## src/rtl/regfile_pkg.sv

```systemverilog
// Shared types and constants for the regfile write-port arbiter slice.
// Holds the default widths, the hardwired-zero register index and the arbiter state.
package regfile_pkg;

  localparam int ADDR_W   = 5;
  localparam int DATA_W   = 32;
  localparam int ZERO_REG = 0;

  typedef enum logic {
    NORMAL,
    FORCE
  } arbState_t;

endpackage

```

## src/rtl/regfile_wr_stats.sv

```systemverilog
// Transfer and conflict counters for the regfile write arbiter.
// Built only when WRARB_STATS_EN is defined.
module regfile_wr_stats (
  input  logic        clock,
  input  logic        ctrl_reset,
  input  logic        wbXfer,
  input  logic        mdXfer,
  input  logic        conflict,
  output logic [31:0] stat_wb_cnt,
  output logic [31:0] stat_md_cnt,
  output logic [31:0] stat_conflict_cnt
);

  always_ff @(posedge clock) begin
    if (ctrl_reset) begin
      stat_wb_cnt       <= '0;
      stat_md_cnt       <= '0;
      stat_conflict_cnt <= '0;
    end else begin
      if (wbXfer)
        stat_wb_cnt <= stat_wb_cnt + 32'd1;
      if (mdXfer)
        stat_md_cnt <= stat_md_cnt + 32'd1;
      if (conflict)
        stat_conflict_cnt <= stat_conflict_cnt + 32'd1;
    end
  end

endmodule

```

## src/rtl/regfile_write_arbiter.sv

```systemverilog
// Shares the regfile write port between writeback and mult/div, wb priority
// with a starvation guard. Optional counters under WRARB_STATS_EN.
module regfile_write_arbiter #(
  parameter int DATA_W   = regfile_pkg::DATA_W,
  parameter int ADDR_W   = regfile_pkg::ADDR_W,
  parameter int MAX_WAIT = 4
) (
  input  logic              clock,
  input  logic              ctrl_reset,
  input  logic              wb_valid,
  input  logic [ADDR_W-1:0] wb_reg,
  input  logic [DATA_W-1:0] wb_data,
  output logic              wb_ready,
  input  logic              md_valid,
  input  logic [ADDR_W-1:0] md_reg,
  input  logic [DATA_W-1:0] md_data,
  output logic              md_ready,
  output logic              ctrl_writeEn,
  output logic [ADDR_W-1:0] ctrl_writeReg,
  output logic [DATA_W-1:0] data_writeReg,
  output logic              arb_force
`ifdef WRARB_STATS_EN
  ,
  output logic [31:0]       stat_wb_cnt,
  output logic [31:0]       stat_md_cnt,
  output logic [31:0]       stat_conflict_cnt
`endif
);

  import regfile_pkg::*;

  localparam int CNT_W = $clog2(MAX_WAIT + 1);
  localparam logic [ADDR_W-1:0] ZREG = ADDR_W'(ZERO_REG);
  localparam logic [CNT_W-1:0] CNT_MAX = CNT_W'(MAX_WAIT);

  arbState_t        state;
  logic [CNT_W-1:0] starveCnt;
  logic [CNT_W-1:0] cntNext;
  logic             writeEnQ;
  logic             wbXfer;
  logic             mdXfer;
  logic             mdBlocked;

  always_comb begin
    wb_ready = 1'b0;
    md_ready = 1'b0;
    if (!ctrl_reset) begin
      unique case (state)
        NORMAL: begin
          wb_ready = wb_valid;
          md_ready = md_valid && !wb_valid;
        end
        FORCE: begin
          md_ready = md_valid;
          wb_ready = wb_valid && !md_valid;
        end
        default: ;
      endcase
    end
  end

  assign wbXfer    = wb_valid && wb_ready;
  assign mdXfer    = md_valid && md_ready;
  assign mdBlocked = md_valid && !md_ready
                  && (state == NORMAL);

  always_comb begin
    cntNext = starveCnt;
    if (mdXfer || !md_valid)
      cntNext = '0;
    else if (mdBlocked && starveCnt != CNT_MAX)
      cntNext = starveCnt + CNT_W'(1);
  end

  always_ff @(posedge clock) begin
    if (ctrl_reset) begin
      state         <= NORMAL;
      starveCnt     <= '0;
      writeEnQ      <= 1'b0;
      ctrl_writeReg <= '0;
      data_writeReg <= '0;
    end else begin
      starveCnt <= cntNext;
      unique case (state)
        NORMAL:
          if (cntNext == CNT_MAX)
            state <= FORCE;
        FORCE:
          if (mdXfer || !md_valid)
            state <= NORMAL;
        default:
          state <= NORMAL;
      endcase
      writeEnQ <= 1'b0;
      if (wbXfer && wb_reg != ZREG) begin
        writeEnQ      <= 1'b1;
        ctrl_writeReg <= wb_reg;
        data_writeReg <= wb_data;
      end else if (mdXfer && md_reg != ZREG) begin
        writeEnQ      <= 1'b1;
        ctrl_writeReg <= md_reg;
        data_writeReg <= md_data;
      end
    end
  end

  // reset discards a write already registered for this cycle
  assign ctrl_writeEn = writeEnQ && !ctrl_reset;
  assign arb_force    = (state == FORCE);

`ifdef WRARB_STATS_EN
  regfile_wr_stats uStats (
    .clock             (clock),
    .ctrl_reset        (ctrl_reset),
    .wbXfer            (wbXfer),
    .mdXfer            (mdXfer),
    .conflict          (wb_valid && md_valid),
    .stat_wb_cnt       (stat_wb_cnt),
    .stat_md_cnt       (stat_md_cnt),
    .stat_conflict_cnt (stat_conflict_cnt)
  );
`endif

endmodule

```

## config.mk

```make
export PLATFORM = asap7
export DESIGN_NAME = regfile_write_arbiter
export DESIGN_NICKNAME = d
export VERILOG_FILES = /design/src/rtl/regfile_pkg.sv /design/src/rtl/regfile_wr_stats.sv /design/src/rtl/regfile_write_arbiter.sv
export SDC_FILE = /design/constraint.sdc
export NUM_CORES = 1
export LEC_CHECK = 0
export BUFFER_PORTS_ARGS = -buffer_cell BUFx3_ASAP7_75t_R
export CAP_MARGIN = 20
export CORE_ASPECT_RATIO = 1.1
export CORE_MARGIN = 1
export CORE_UTILIZATION = 52
export CORNER = WC
export CTS_CLUSTER_SIZE = 12
export DETAILED_ROUTE_END_ITERATION = 8
export PLACE_DENSITY = 0.95
export SLEW_MARGIN = 5
export SYNTH_ARGS = -nofsm -noshare
export SYNTH_HDL_FRONTEND = slang
export SYNTH_SLANG_ARGS = --single-unit
```

## constraint.sdc

```tcl
# times in ps, capacitances in fF
create_clock -name clock -period 1105 [get_ports clock]
set_input_delay 331.5 -clock clock [delete_from_list [all_inputs] [get_ports clock]]
set_output_delay 331.5 -clock clock [all_outputs]
set_load 2 [all_outputs]
```

### Yosys cells after proc, flatten, opt, wreduce, memory -nomap -nowiden

Index checks and enable logic that the tools add are counted.

* add/sub/neg operators: 1
* eq/ne operators: 2
* multiplexer cells: 15
* bitwise logic cells: 1
* reductions and logical operators: 18

Operator list (number)
* two-way mux 32 bit: 2
* logical AND 1 bit: 10
* two-way mux 5 bit: 2
* nonzero test 5 bit: 2
* two-way mux 1 bit: 6
* two-way mux 3 bit: 2
* case mux 1 bit (2 select lines): 3
* logical NOT 1 bit: 4
* adder 3 x 1 -> 3 bit (second input constant): 1
* equality test 3 bit (second input constant): 1
* inequality test 3 bit (second input constant): 1
* nonzero test 2 bit: 1
* logical OR 1 bit: 1
* inverter 1 bit: 1

* register bits: 42
* input bits: 78
* output and inout port bits: 41
* logic and storage cells: 42

### Depth between registers and ports, before layout

Gate-level depths: netlist (run 1).

* depth in word-level cells: 13
* depth in mapped cells: 6
* depth with buffers taken out: 5

### Least setup slack after synthesis (run 1)

Ideal clock, no wire load.

* path type: input-to-output
* start: input ctrl_reset
* end: output wb_ready
* data arrival time: 473.3 ps
* required time: 773.5 ps
* setup slack: 300.2 ps
* cell stages on the path: 4
* path buffers: 2
* cell sequence: BUFx4f AO211x2 INVx4 BUFx2

* cells in the longest elaborated chain, start to end: 1

RTL lines
* start, declared: RTL line regfile_write_arbiter.sv:9 `input logic ctrl_reset,`
* two-way mux 1 bit: RTL line regfile_write_arbiter.sv:47 `if (!ctrl_reset) begin`
* end, declared: RTL line regfile_write_arbiter.sv:13 `output logic wb_ready,`

Every way passes these cells.

### Worst setup path in the final report (run 1)

Same ends and word-level chain as after synthesis.

==> out/metrics.csv, run 1 <==
stage;metric;value;unit
die;initial core utilization;0.5410;
timing;Final Skew;9.507;ps
critical_path;CP delay by family, top;buffers and inverters;
die;Die Area;99.10;sq um
timing;TNS Setup;0;ps
clock_tree;Root Driver;BUFx2;
final_layout;Layout area overhead;33.56;%
final_layout;nets;458;
critical_path;CP Capture Type;output pin;
job;max-cap viol count;0;
timing;max frequency;1.139;GHz
timing;fin. max-slew vios;0;
die;core area;60.80;sq um
routing;starting DRC count in detailed routing;56;
clock_tree;Clk pin slew, worst setup/hold paths;57;ps
synth;Yosys top cell area share;0.3723;
placement;dpl hpwl;582.5;um
die;# rows;30;
synth;Avg Cell Area, Syn;0.1200;sq um
clock_tree;clock sink count;42;
synth;top post-synthesis cells by area;DFFHQNx1 37%, AOI211x1 18%, INVx1 15%;
critical_path;Critical Path Start Type;input port;
final_layout;share of cells above drive strength 1;0.3806;
clock_tree;CTS tree;done;
die;Die X-Extent;9.583;um
synth;Mapped Area;32.89;sq um
clock_tree;setup bufs post-CTS;0;
timing;unrepaired setup endpoints after global routing;no;
global_routing;vias in the first global route;2717;
global_routing;GRT Total Usage;0.09224;
critical_path;critical path buffer and inverter count;3;
clock_tree;worst skew pair latency;81;ps
timing;Final Hold Vio Count;0;
synth;YS warnings;1;
clock_tree;clock buffer depth;2;
synth;synth unique cells;28;
final_layout;antenna fix cells;0;
routing;drt total wl;739;um
timing;worst slew pin tran;193.7;ps
global_routing;first-pass GRT wire length;1190;um
final_layout;register area;12.25;sq um
synth;Mapped Nets;352;
routing;ANT nets after route;0;
placement;gpl congestion;0.5409;
routing;Post-route DRC;0;
timing;final worst-path cycle share;0.7949;
routing;drt via density;5.980;
synth;fraction of the yosys area taken by sequential cells;0.3723;
placement;port bufs;118;
critical_path;most frequent CP cell;BUFx3;
synth;post-synth top area cell;DFFHQNx1;
synth;Gate Count Post-Synth;274;
die;Die H;10.34;um
critical_path;worst path required time;774;ps
critical_path;critical path's largest stage delay;66;ps
final_layout;fillcell total;317;
clock_tree;cts repair resizes;0;
power_and_ir_drop;Peak VDD IR;0.5386;mV
final_layout;area of the multi-input gates;13.72;sq um
critical_path;Setup CP Type;in2out;
critical_path;master of the slowest instance on the critical path;AO211x2;
synth;#FFs+latches synth;42;
routing;drt wl/cell;1.676;um
critical_path;Critical Path, Cell by Cell;BUFx3, AO211x2, INVx4, BUFx3;
status;outcome;completed;
power_and_ir_drop;Lkg Pwr;516.4;nW
clock_tree;CTS Buf Count;5;
routing;TritonRoute pass-1 iters;4;
global_routing;overflow left after global routing;0;
critical_path;CP max FO;41;
die;# IOs;119;
critical_path;CP arrival;547;ps
timing;Tmin final;878.3;ps
global_routing;largest net degree at the start of global routing;42;
timing;Rel. slew slack;0.3948;
clock_tree;H-tree levels;2;
final_layout;fin util;0.7225;
timing;Setup Viol. Count Final;0;
clock_tree;Post-CTS Hold Fix Bufs;0;
hold_path;Hold Crit Class;reg2reg;
routing;vias;2637;
power_and_ir_drop;power per cell area;1844;nW/um^2
[layout make-up]
| class | instances | area share |
|---|---|---|
| sequential | 42 | 0.2788 |
| timing repair buffer | 120 | 0.2386 |
| tap | 60 | 0.03983 |
| inverter | 112 | 0.1132 |
| multi-input combinational | 99 | 0.3123 |
| clock buffer | 8 | 0.01726 |
[report_power, final]
group           total, W  internal (W)  leakage (nW)  switching (W)
clock network  0.0000196    0.00000855          11.8      0.0000110
logic          0.0000209     0.0000112           388     0.00000937
registers      0.0000405     0.0000386           117     0.00000174
[synth_stat cells (all sizes together)]
cell type	count
XOR2	1
AOI211	34
OA21	3
AND4	2
INV	112
OA31	2
AND3	2
AOI21	2
AOI22	1
AO32	34
OA211	2
NOR2	3
AO211	1
NAND2	3
AO22	1
AND2	3
BUF	21
OR2	1
AOI221	2
DFFHQN	42
OR5	2
[cells by family (layout without fill, tap and decap cells)]
family | count (synthesis) | in the layout | synth area share
and+or+nand+nor | 16 | 16 | 0.04610
buffers and inverters | 133 | 240 | 0.2105
AOI/OAI and AO/OA | 82 | 82 | 0.3661
xor gates and xnor gates | 1 | 1 | 0.004876
DFF | 42 | 42 | 0.3723
[worst register-to-register path, stage delays in order (launching register included)]
cell      delay, ps
DFFHQNx1        123
NAND2x1          41
AND4x2          134
AOI21x1          87
BUFx3            95
AOI211x1         44
[flip-flops by register name (all words and copies together) (netlist names)]
name / cells
ctrl_writeReg: 5
writeEnQ: 1
data_writeReg: 32
arb_force: 1
starveCnt: 3
[path summary, 6_finish.rpt]
kind | slack, ps | depth (start not counted) | from | to
worst min register to register | 84 | 1 | data_writeReg[15]$_SDFFE_PP0P_ | data_writeReg[15]$_SDFFE_PP0P_
worst min-delay path | 84 | 1 | data_writeReg[15]$_SDFFE_PP0P_ | data_writeReg[15]$_SDFFE_PP0P_
worst max register to register | 554 | 5 | arb_force$_SDFF_PP0_ | data_writeReg[5]$_SDFFE_PP0P_
worst max-delay path | 227 | 4 | ctrl_reset | wb_ready
[per-layer routing]
metal | routed length [um] | up-vias | global-route usage
M1 | - | 1107 | -
M3 | 343 | 200 | 0.1792
M7 | 0 | - | 0
M5 | 68 | 0 | 0.05754
M6 | 0 | 0 | 0
M2 | 236 | 1263 | 0.1787
M4 | 90 | 67 | 0.03784
[metrics by stage]
stage | std cells | worst slack, ps | area (sq um) | hold slack, ps | power, W
floorplan | 274 | 300.2 | 32.89 | 80.82 | 0.00005338
global placement | 433 | 232.4 | 43.17 | 84.72 | 0.00006266
detailed placement | 433 | 225.8 | 43.17 | 84.80 | 0.00006298
CTS | 441 | 228.5 | 43.93 | 84.70 | 0.00008136
global route | 441 | 213.9 | 43.93 | 87.77 | 0.00008352
finish | 441 | 226.7 | 43.93 | 84.37 | 0.00008100
[cell usage in the layout (no fill, tap or decap), drive strengths merged, types with 3 or more instances in the layout]
master and n:
BUF 128, INV 112, DFFHQN 42, AO32 34, AOI211 34, NAND2 3
NOR2 3, AND2 3, OA21 3
Note: power is estimated with default switching activity, not from simulation.
==> inputs of run 2 (changes only) <==
--- a/config.mk
+++ b/config.mk
@@ -9,11 +9,11 @@
 export CAP_MARGIN = 20
 export CORE_ASPECT_RATIO = 1.1
 export CORE_MARGIN = 1
-export CORE_UTILIZATION = 52
+export CORE_UTILIZATION = 48
 export CORNER = WC
 export CTS_CLUSTER_SIZE = 12
 export DETAILED_ROUTE_END_ITERATION = 8
-export PLACE_DENSITY = 0.95
+export PLACE_DENSITY = 0.91
 export SLEW_MARGIN = 5
 export SYNTH_ARGS = -nofsm -noshare
 export SYNTH_HDL_FRONTEND = slang
==> constraint.sdc (replaced) <==
# times in ps, capacitances in fF
create_clock -name clock -period 810 [get_ports clock]
set_input_delay 243 -clock clock [delete_from_list [all_inputs] [get_ports clock]]
set_output_delay 243 -clock clock [all_outputs]
set_load 2 [all_outputs]
==> out/metrics.csv, run 2 (same netlist as run 1, synthesis figures left out) <==
stage;metric;value;unit;change
die;core area;65.54;sq um;+7.8%
clock_tree;CTS Buf Count;5;;unchanged
critical_path;Crit Reg-Reg Endpoint;data_writeReg[10]$_SDFFE_PP0P_;;
die;# rows;31;;+3.3%
placement;Placed Cells;438;;+1.2%
status;outcome;completed;;
critical_path;Reg2Reg Depth;5;;unchanged
clock_tree;clock sink count;42;;unchanged
placement;dpl hpwl;592.8;um;+1.8%
timing;Rel. slew slack;0.4125;;+0.01767
clock_tree;Root Driver;BUFx2;;
power_and_ir_drop;Tot Pwr;0.0001155;W;+43%
critical_path;CP max FO;41;;unchanged
routing;drt total wl;732;um;-0.95%
die;Die Area;105.7;sq um;+6.6%
clock_tree;Post-CTS Hold Fix Bufs;0;;unchanged
final_layout;most frequent cells in the layout;118 x BUFx3, 110 x INVx1, 42 x DFFHQNx1, 34 x AO32x1, 34 x AOI211x1;;
clock_tree;clock buffer depth;2;;unchanged
die;initial core utilization;0.5019;;-0.03911
hold_path;hold-critical path depth;1;;unchanged
global_routing;largest net degree at the start of global routing;42;;unchanged
routing;ANT nets after route;0;;unchanged
power_and_ir_drop;power per cell area;2602;nW/um^2;+41%
critical_path;master of the slowest instance on the critical path;AO211x2;;
placement;Cell Area, Placed;43.43;sq um;+0.61%
final_layout;Largest register FFs;32;;unchanged
hold_path;hold_sp;data_writeReg[28]$_SDFFE_PP0P_;;
final_layout;post-route insts no fill;446;;+1.1%
timing;TNS Setup;0;ps;unchanged
timing;worst slew pin tran;188.0;ps;-5.654 ps
timing;Final Hold Vio Count;0;;unchanged
final_layout;commonest non-fill, non-tap cell in the layout;BUFx3;;
hold_path;Hold Crit Class;reg2reg;;
hold_path;Hold EP;data_writeReg[28]$_SDFFE_PP0P_;;
job;max-cap viol count;0;;unchanged
final_layout;Layout area overhead;34.93;%;
critical_path;critical path's largest stage delay;66;ps;about the same
timing;Setup Viol. Count Final;0;;unchanged
clock_tree;worst skew pair latency;82;ps;about the same
global_routing;first-pass GRT wire length;1202;um;+1.0%
final_layout;antenna fix cells;0;;unchanged
clock_tree;cts repair resizes;0;;unchanged
die;Die H;10.68;um;+3.3%
critical_path;CP Capture Type;output pin;;
timing;unrepaired setup endpoints after global routing;no;;
global_routing;overflow left after global routing;0;;unchanged
routing;drt wl/cell;1.641;um;-2.1%
die;# IOs;119;;unchanged
critical_path;worst path required time;567;ps;-207 ps
clock_tree;Clk pin slew, worst setup/hold paths;55;ps;-2 ps
clock_tree;H-tree levels;2;;unchanged
routing;TritonRoute pass-1 iters;4;;unchanged
final_layout;Largest Register;data_writeReg;;
critical_path;Critical Path Start Type;input port;;
global_routing;vias in the first global route;2756;;+1.4%
final_layout;share of cells above drive strength 1;0.3854;;+0.004839
final_layout;Final Instance Area;44.38;sq um;+1.0%
critical_path;flop2flop setup slack;351;ps;-204 ps
global_routing;GRT Total Usage;0.08841;;-0.003835
timing;fin. max-slew vios;0;;unchanged
die;Die X-Extent;9.892;um;+3.2%
power_and_ir_drop;Peak VDD IR;0.8245;mV;+53%
placement;gpl congestion;0.5269;;-2.6%
timing;Tmin final;699.6;ps;
critical_path;most frequent CP cell;BUFx3;;
routing;drt via density;5.948;;-0.52%
critical_path;Critical Path, Cell by Cell;BUFx3, AO211x2, INVx4, BUFx3;;
timing;max frequency;1.429;GHz;
final_layout;nets;461;;+0.66%
routing;vias;2653;;+0.61%
timing;final worst-path cycle share;0.8637;;
final_layout;leading registers by flop count;data_writeReg: 32 flops, ctrl_writeReg: 5 flops, starveCnt: 3 flops;;
routing;starting DRC count in detailed routing;51;;-8.9%
clock_tree;CTS tree;done;;
timing;Final Skew;10.55;ps;+1.039 ps
critical_path;worst r2r src;arb_force$_SDFF_PP0_;;
critical_path;CP arrival;457;ps;-90 ps
routing;Post-route DRC;0;;unchanged
critical_path;Setup CP Type;in2out;;
power_and_ir_drop;Lkg Pwr;524.4;nW;+1.5%
clock_tree;setup bufs post-CTS;0;;unchanged
placement;port bufs;118;;unchanged
-- run 2: where the power goes --
group          switching [W]  leakage (nW)  internal [W]
clock network      0.0000156          16.6     0.0000160
logic              0.0000129           391     0.0000153
registers         0.00000239           117     0.0000527
-- run 2: cell type report --
type | instances | area (sq um)
clock buffers | 7 | 0.8748
clock inverters | 1 | 0.07290
fillers | 333 | 21.16
inverters | 112 | 4.972
multi-input cells | 99 | 13.72
flip-flops and latches | 42 | 12.25
well taps | 62 | 1.808
repair buffers | 123 | 10.69
-- run 2: worst max path at each step --
stage / to / slack (ps) / start / depth (start not counted)
after global routing: wb_ready / 102 / ctrl_reset / 4
after floorplan: wb_ready / 182 / ctrl_reset / 4
after global placement: wb_ready / 116 / ctrl_reset / 4
final: wb_ready / 110 / ctrl_reset / 4
after detailed placement: wb_ready / 110 / ctrl_reset / 4
after CTS: wb_ready / 110 / ctrl_reset / 4
-- run 2: critical path: cells and delay by family --
kind / cells / cell delay [ps]
AO/OA/AOI/OAI: 1 / 66
buffers and inverters: 3 / 141
-- run 2: metal layers --
layer  global-route usage  share of wire  vias up  wire length, um
M1                      -              -     1113                -
M2                 0.1756           0.36     1290              263
M3                 0.1751           0.45      189              332
M4                0.03491           0.10       61               75
M5                0.04874          0.082        0               60
M6                      0              0        0                0
M7                      0              0        -                0
-- run 2: per-stage QoR --
step	setup slack [ps]	hold slack, ps	util
2_1_floorplan	182.2	80.82	-
3_3_place_gp	115.6	84.98	0.6627
3_5_place_dp	110.4	84.80	0.6627
4_1_cts	110.5	85.26	0.6772
5_1_grt	101.6	87.02	0.6772
6_report	110.4	84.40	0.6772
==> inputs of run 3 (changes only) <==
--- a/config.mk
+++ b/config.mk
@@ -14,6 +14,7 @@
 export CTS_CLUSTER_SIZE = 12
 export DETAILED_ROUTE_END_ITERATION = 8
 export PLACE_DENSITY = 0.91
+export REMOVE_ABC_BUFFERS = 1
 export SLEW_MARGIN = 5
 export SYNTH_ARGS = -nofsm -noshare
 export SYNTH_HDL_FRONTEND = slang
==> out/metrics.csv, run 3 (same netlist as run 1, synthesis figures left out) <==
stage;metric;value;unit;change
critical_path;master of the slowest instance on the critical path;AO211x2;;
timing;max frequency;1.473;GHz;+3.0%
critical_path;Critical Path, Cell by Cell;BUFx3, AO211x2, INVx4, BUFx3;;
critical_path;Critical Path Start Type;input port;;
final_layout;antenna fix cells;0;;unchanged
clock_tree;Post-CTS Hold Fix Bufs;0;;unchanged
global_routing;GRT Total Usage;0.08930;;+0.0008950
power_and_ir_drop;Sequential Power Share;0.495;;+0.017
timing;unrepaired setup endpoints after global routing;no;;
timing;Final Skew;9.365;ps;-1.181 ps
routing;Post-route DRC;0;;unchanged
final_layout;most frequent cells in the layout;119 x BUFx3, 110 x INVx1, 42 x DFFHQNx1, 34 x AO32x1, 34 x AOI211x1;;
die;core area;65.54;sq um;unchanged
timing;TNS Setup;0;ps;unchanged
final_layout;Layout area overhead;34.44;%;
die;Die H;10.68;um;unchanged
critical_path;most frequent CP cell;BUFx3;;
clock_tree;clock sink count;42;;unchanged
status;outcome;completed;;
clock_tree;Clk pin slew, worst setup/hold paths;53;ps;-2 ps
power_and_ir_drop;clock power share;0.249;;-0.025
clock_tree;clock buffer depth;2;;unchanged
power_and_ir_drop;net switching power;0.00003001;W;-2.9%
critical_path;critical path's largest stage delay;51;ps;-15 ps
clock_tree;Root Driver;BUFx2;;
placement;Placed Cells;438;;unchanged
final_layout;share of cells above drive strength 1;0.3838;;-0.001605
final_layout;commonest non-fill, non-tap cell in the layout;BUFx3;;
final_layout;fillcell total;331;;-0.60%
placement;dpl hpwl;597.5;um;+0.79%
placement;port bufs;118;;unchanged
final_layout;Largest Register;data_writeReg;;
job;max-cap viol count;0;;unchanged
routing;ANT nets after route;0;;unchanged
power_and_ir_drop;power per cell area;2524;nW/um^2;-3.0%
die;Die X-Extent;9.892;um;unchanged
power_and_ir_drop;logic gate share of total power;0.256;;+0.008
die;# IOs;119;;unchanged
hold_path;Hold Crit Class;reg2reg;;
critical_path;Setup CP Type;in2out;;
power_and_ir_drop;Tot Pwr;0.0001116;W;-3.3%
die;initial core utilization;0.5019;;unchanged
final_layout;Largest register FFs;32;;unchanged
clock_tree;setup bufs post-CTS;0;;unchanged
timing;worst slew pin tran;167.4;ps;-20.61 ps
routing;starting DRC count in detailed routing;47;;-7.8%
power_and_ir_drop;Lkg Pwr;522.0;nW;-0.46%
die;# rows;31;;unchanged
final_layout;post-route insts no fill;445;;-0.22%
power_and_ir_drop;switch share;0.2689;;+0.001249
power_and_ir_drop;Peak VDD IR;0.7817;mV;-5.2%
clock_tree;worst skew pair latency;79;ps;-3 ps
power_and_ir_drop;P_int;0.00008109;W;-3.5%
global_routing;largest net degree at the start of global routing;42;;unchanged
global_routing;first-pass GRT wire length;1216;um;+1.2%
routing;TritonRoute pass-1 iters;3;;-1
critical_path;worst path required time;567;ps;about the same
routing;drt via density;6.137;;+3.2%
timing;final worst-path cycle share;0.8383;;-0.02544
routing;drt total wl;753;um;+2.9%
final_layout;register area;12.25;sq um;unchanged
routing;drt wl/cell;1.692;um;+3.1%
clock_tree;cts repair resizes;0;;unchanged
timing;hold_ws;84.47;ps;+0.06970 ps
timing;Final Hold Vio Count;0;;unchanged
global_routing;overflow left after global routing;0;;unchanged
final_layout;nets;461;;unchanged
placement;gpl congestion;0.5456;;+3.5%
global_routing;vias in the first global route;2792;;+1.3%
timing;fin. max-slew vios;0;;unchanged
final_layout;area of the multi-input gates;13.72;sq um;unchanged
critical_path;CP max FO;41;;unchanged
critical_path;CP arrival;436;ps;-21 ps
final_layout;leading registers by flop count;data_writeReg: 32 flops, ctrl_writeReg: 5 flops, starveCnt: 3 flops;;
clock_tree;CTS Buf Count;5;;unchanged
timing;Rel. slew slack;0.4769;;+0.06440
clock_tree;H-tree levels;2;;unchanged
clock_tree;CTS tree;done;;
timing;Setup Viol. Count Final;0;;unchanged
timing;Tmin final;679.0;ps;-20.61 ps
routing;vias;2731;;+2.9%
critical_path;CP Capture Type;output pin;;
die;Die Area;105.7;sq um;unchanged
[run 3: layout make-up]
| cell class | instances | area share |
|---|---|---|
| multi-input cells | 99 | 0.3103 |
| clock buffers | 7 | 0.01747 |
| flip-flops and latches | 42 | 0.2770 |
| well taps | 62 | 0.04088 |
| inverters | 112 | 0.1124 |
| repair buffers | 123 | 0.2420 |
[run 3: path summary, 6_finish.rpt]
check / start / to / slack, ps / cells past startpoint
worst max-delay path: ctrl_reset / wb_ready / 131 / 4
worst min-delay path: data_writeReg[17]$_SDFFE_PP0P_ / data_writeReg[17]$_SDFFE_PP0P_ / 84 / 1
worst max register to register: arb_force$_SDFF_PP0_ / data_writeReg[30]$_SDFFE_PP0P_ / 356 / 5
worst min register to register: data_writeReg[17]$_SDFFE_PP0P_ / data_writeReg[17]$_SDFFE_PP0P_ / 84 / 1
[run 3: power groups by stage]
| stage | Sequential, W | Combinational (W) | Clock [W] |
|---|---|---|---|
| 2_1_floorplan | 0.0000569 | 0.0000135 | 0 |
| 6_report | 0.0000552 | 0.0000286 | 0.0000278 |
| 3_3_place_gp | 0.0000571 | 0.0000284 | 0 |
| 5_1_grt | 0.0000555 | 0.0000302 | 0.0000293 |
| 3_5_place_dp | 0.0000571 | 0.0000287 | 0 |
| 4_1_cts | 0.0000552 | 0.0000288 | 0.0000282 |
[run 3: routing by layer]
metal  vias to the layer above  track usage  wire (um)
M7                           -            0          0
M6                           0            0          0
M4                          63      0.04987        106
M3                         227       0.1721        335
M1                        1112            -          -
M5                           0      0.04346         60
M2                        1329       0.1750        251
[run 3: metrics by stage]
step / area (sq um) / setup slack (ps) / utilization
2_1_floorplan: 30.94 / 84.36 / -
3_3_place_gp: 43.45 / 136.3 / 0.6630
3_5_place_dp: 43.45 / 133.9 / 0.6630
4_1_cts: 44.22 / 133.7 / 0.6748
5_1_grt: 44.22 / 123.8 / 0.6748
6_report: 44.22 / 131.0 / 0.6748
[run 3: critical path, delay by kind of cell]
| family | cells | cell delay, ps |
|---|---|---|
| buffers and inverters | 3 | 135 |
| AO/OA/AOI/OAI | 1 | 51 |
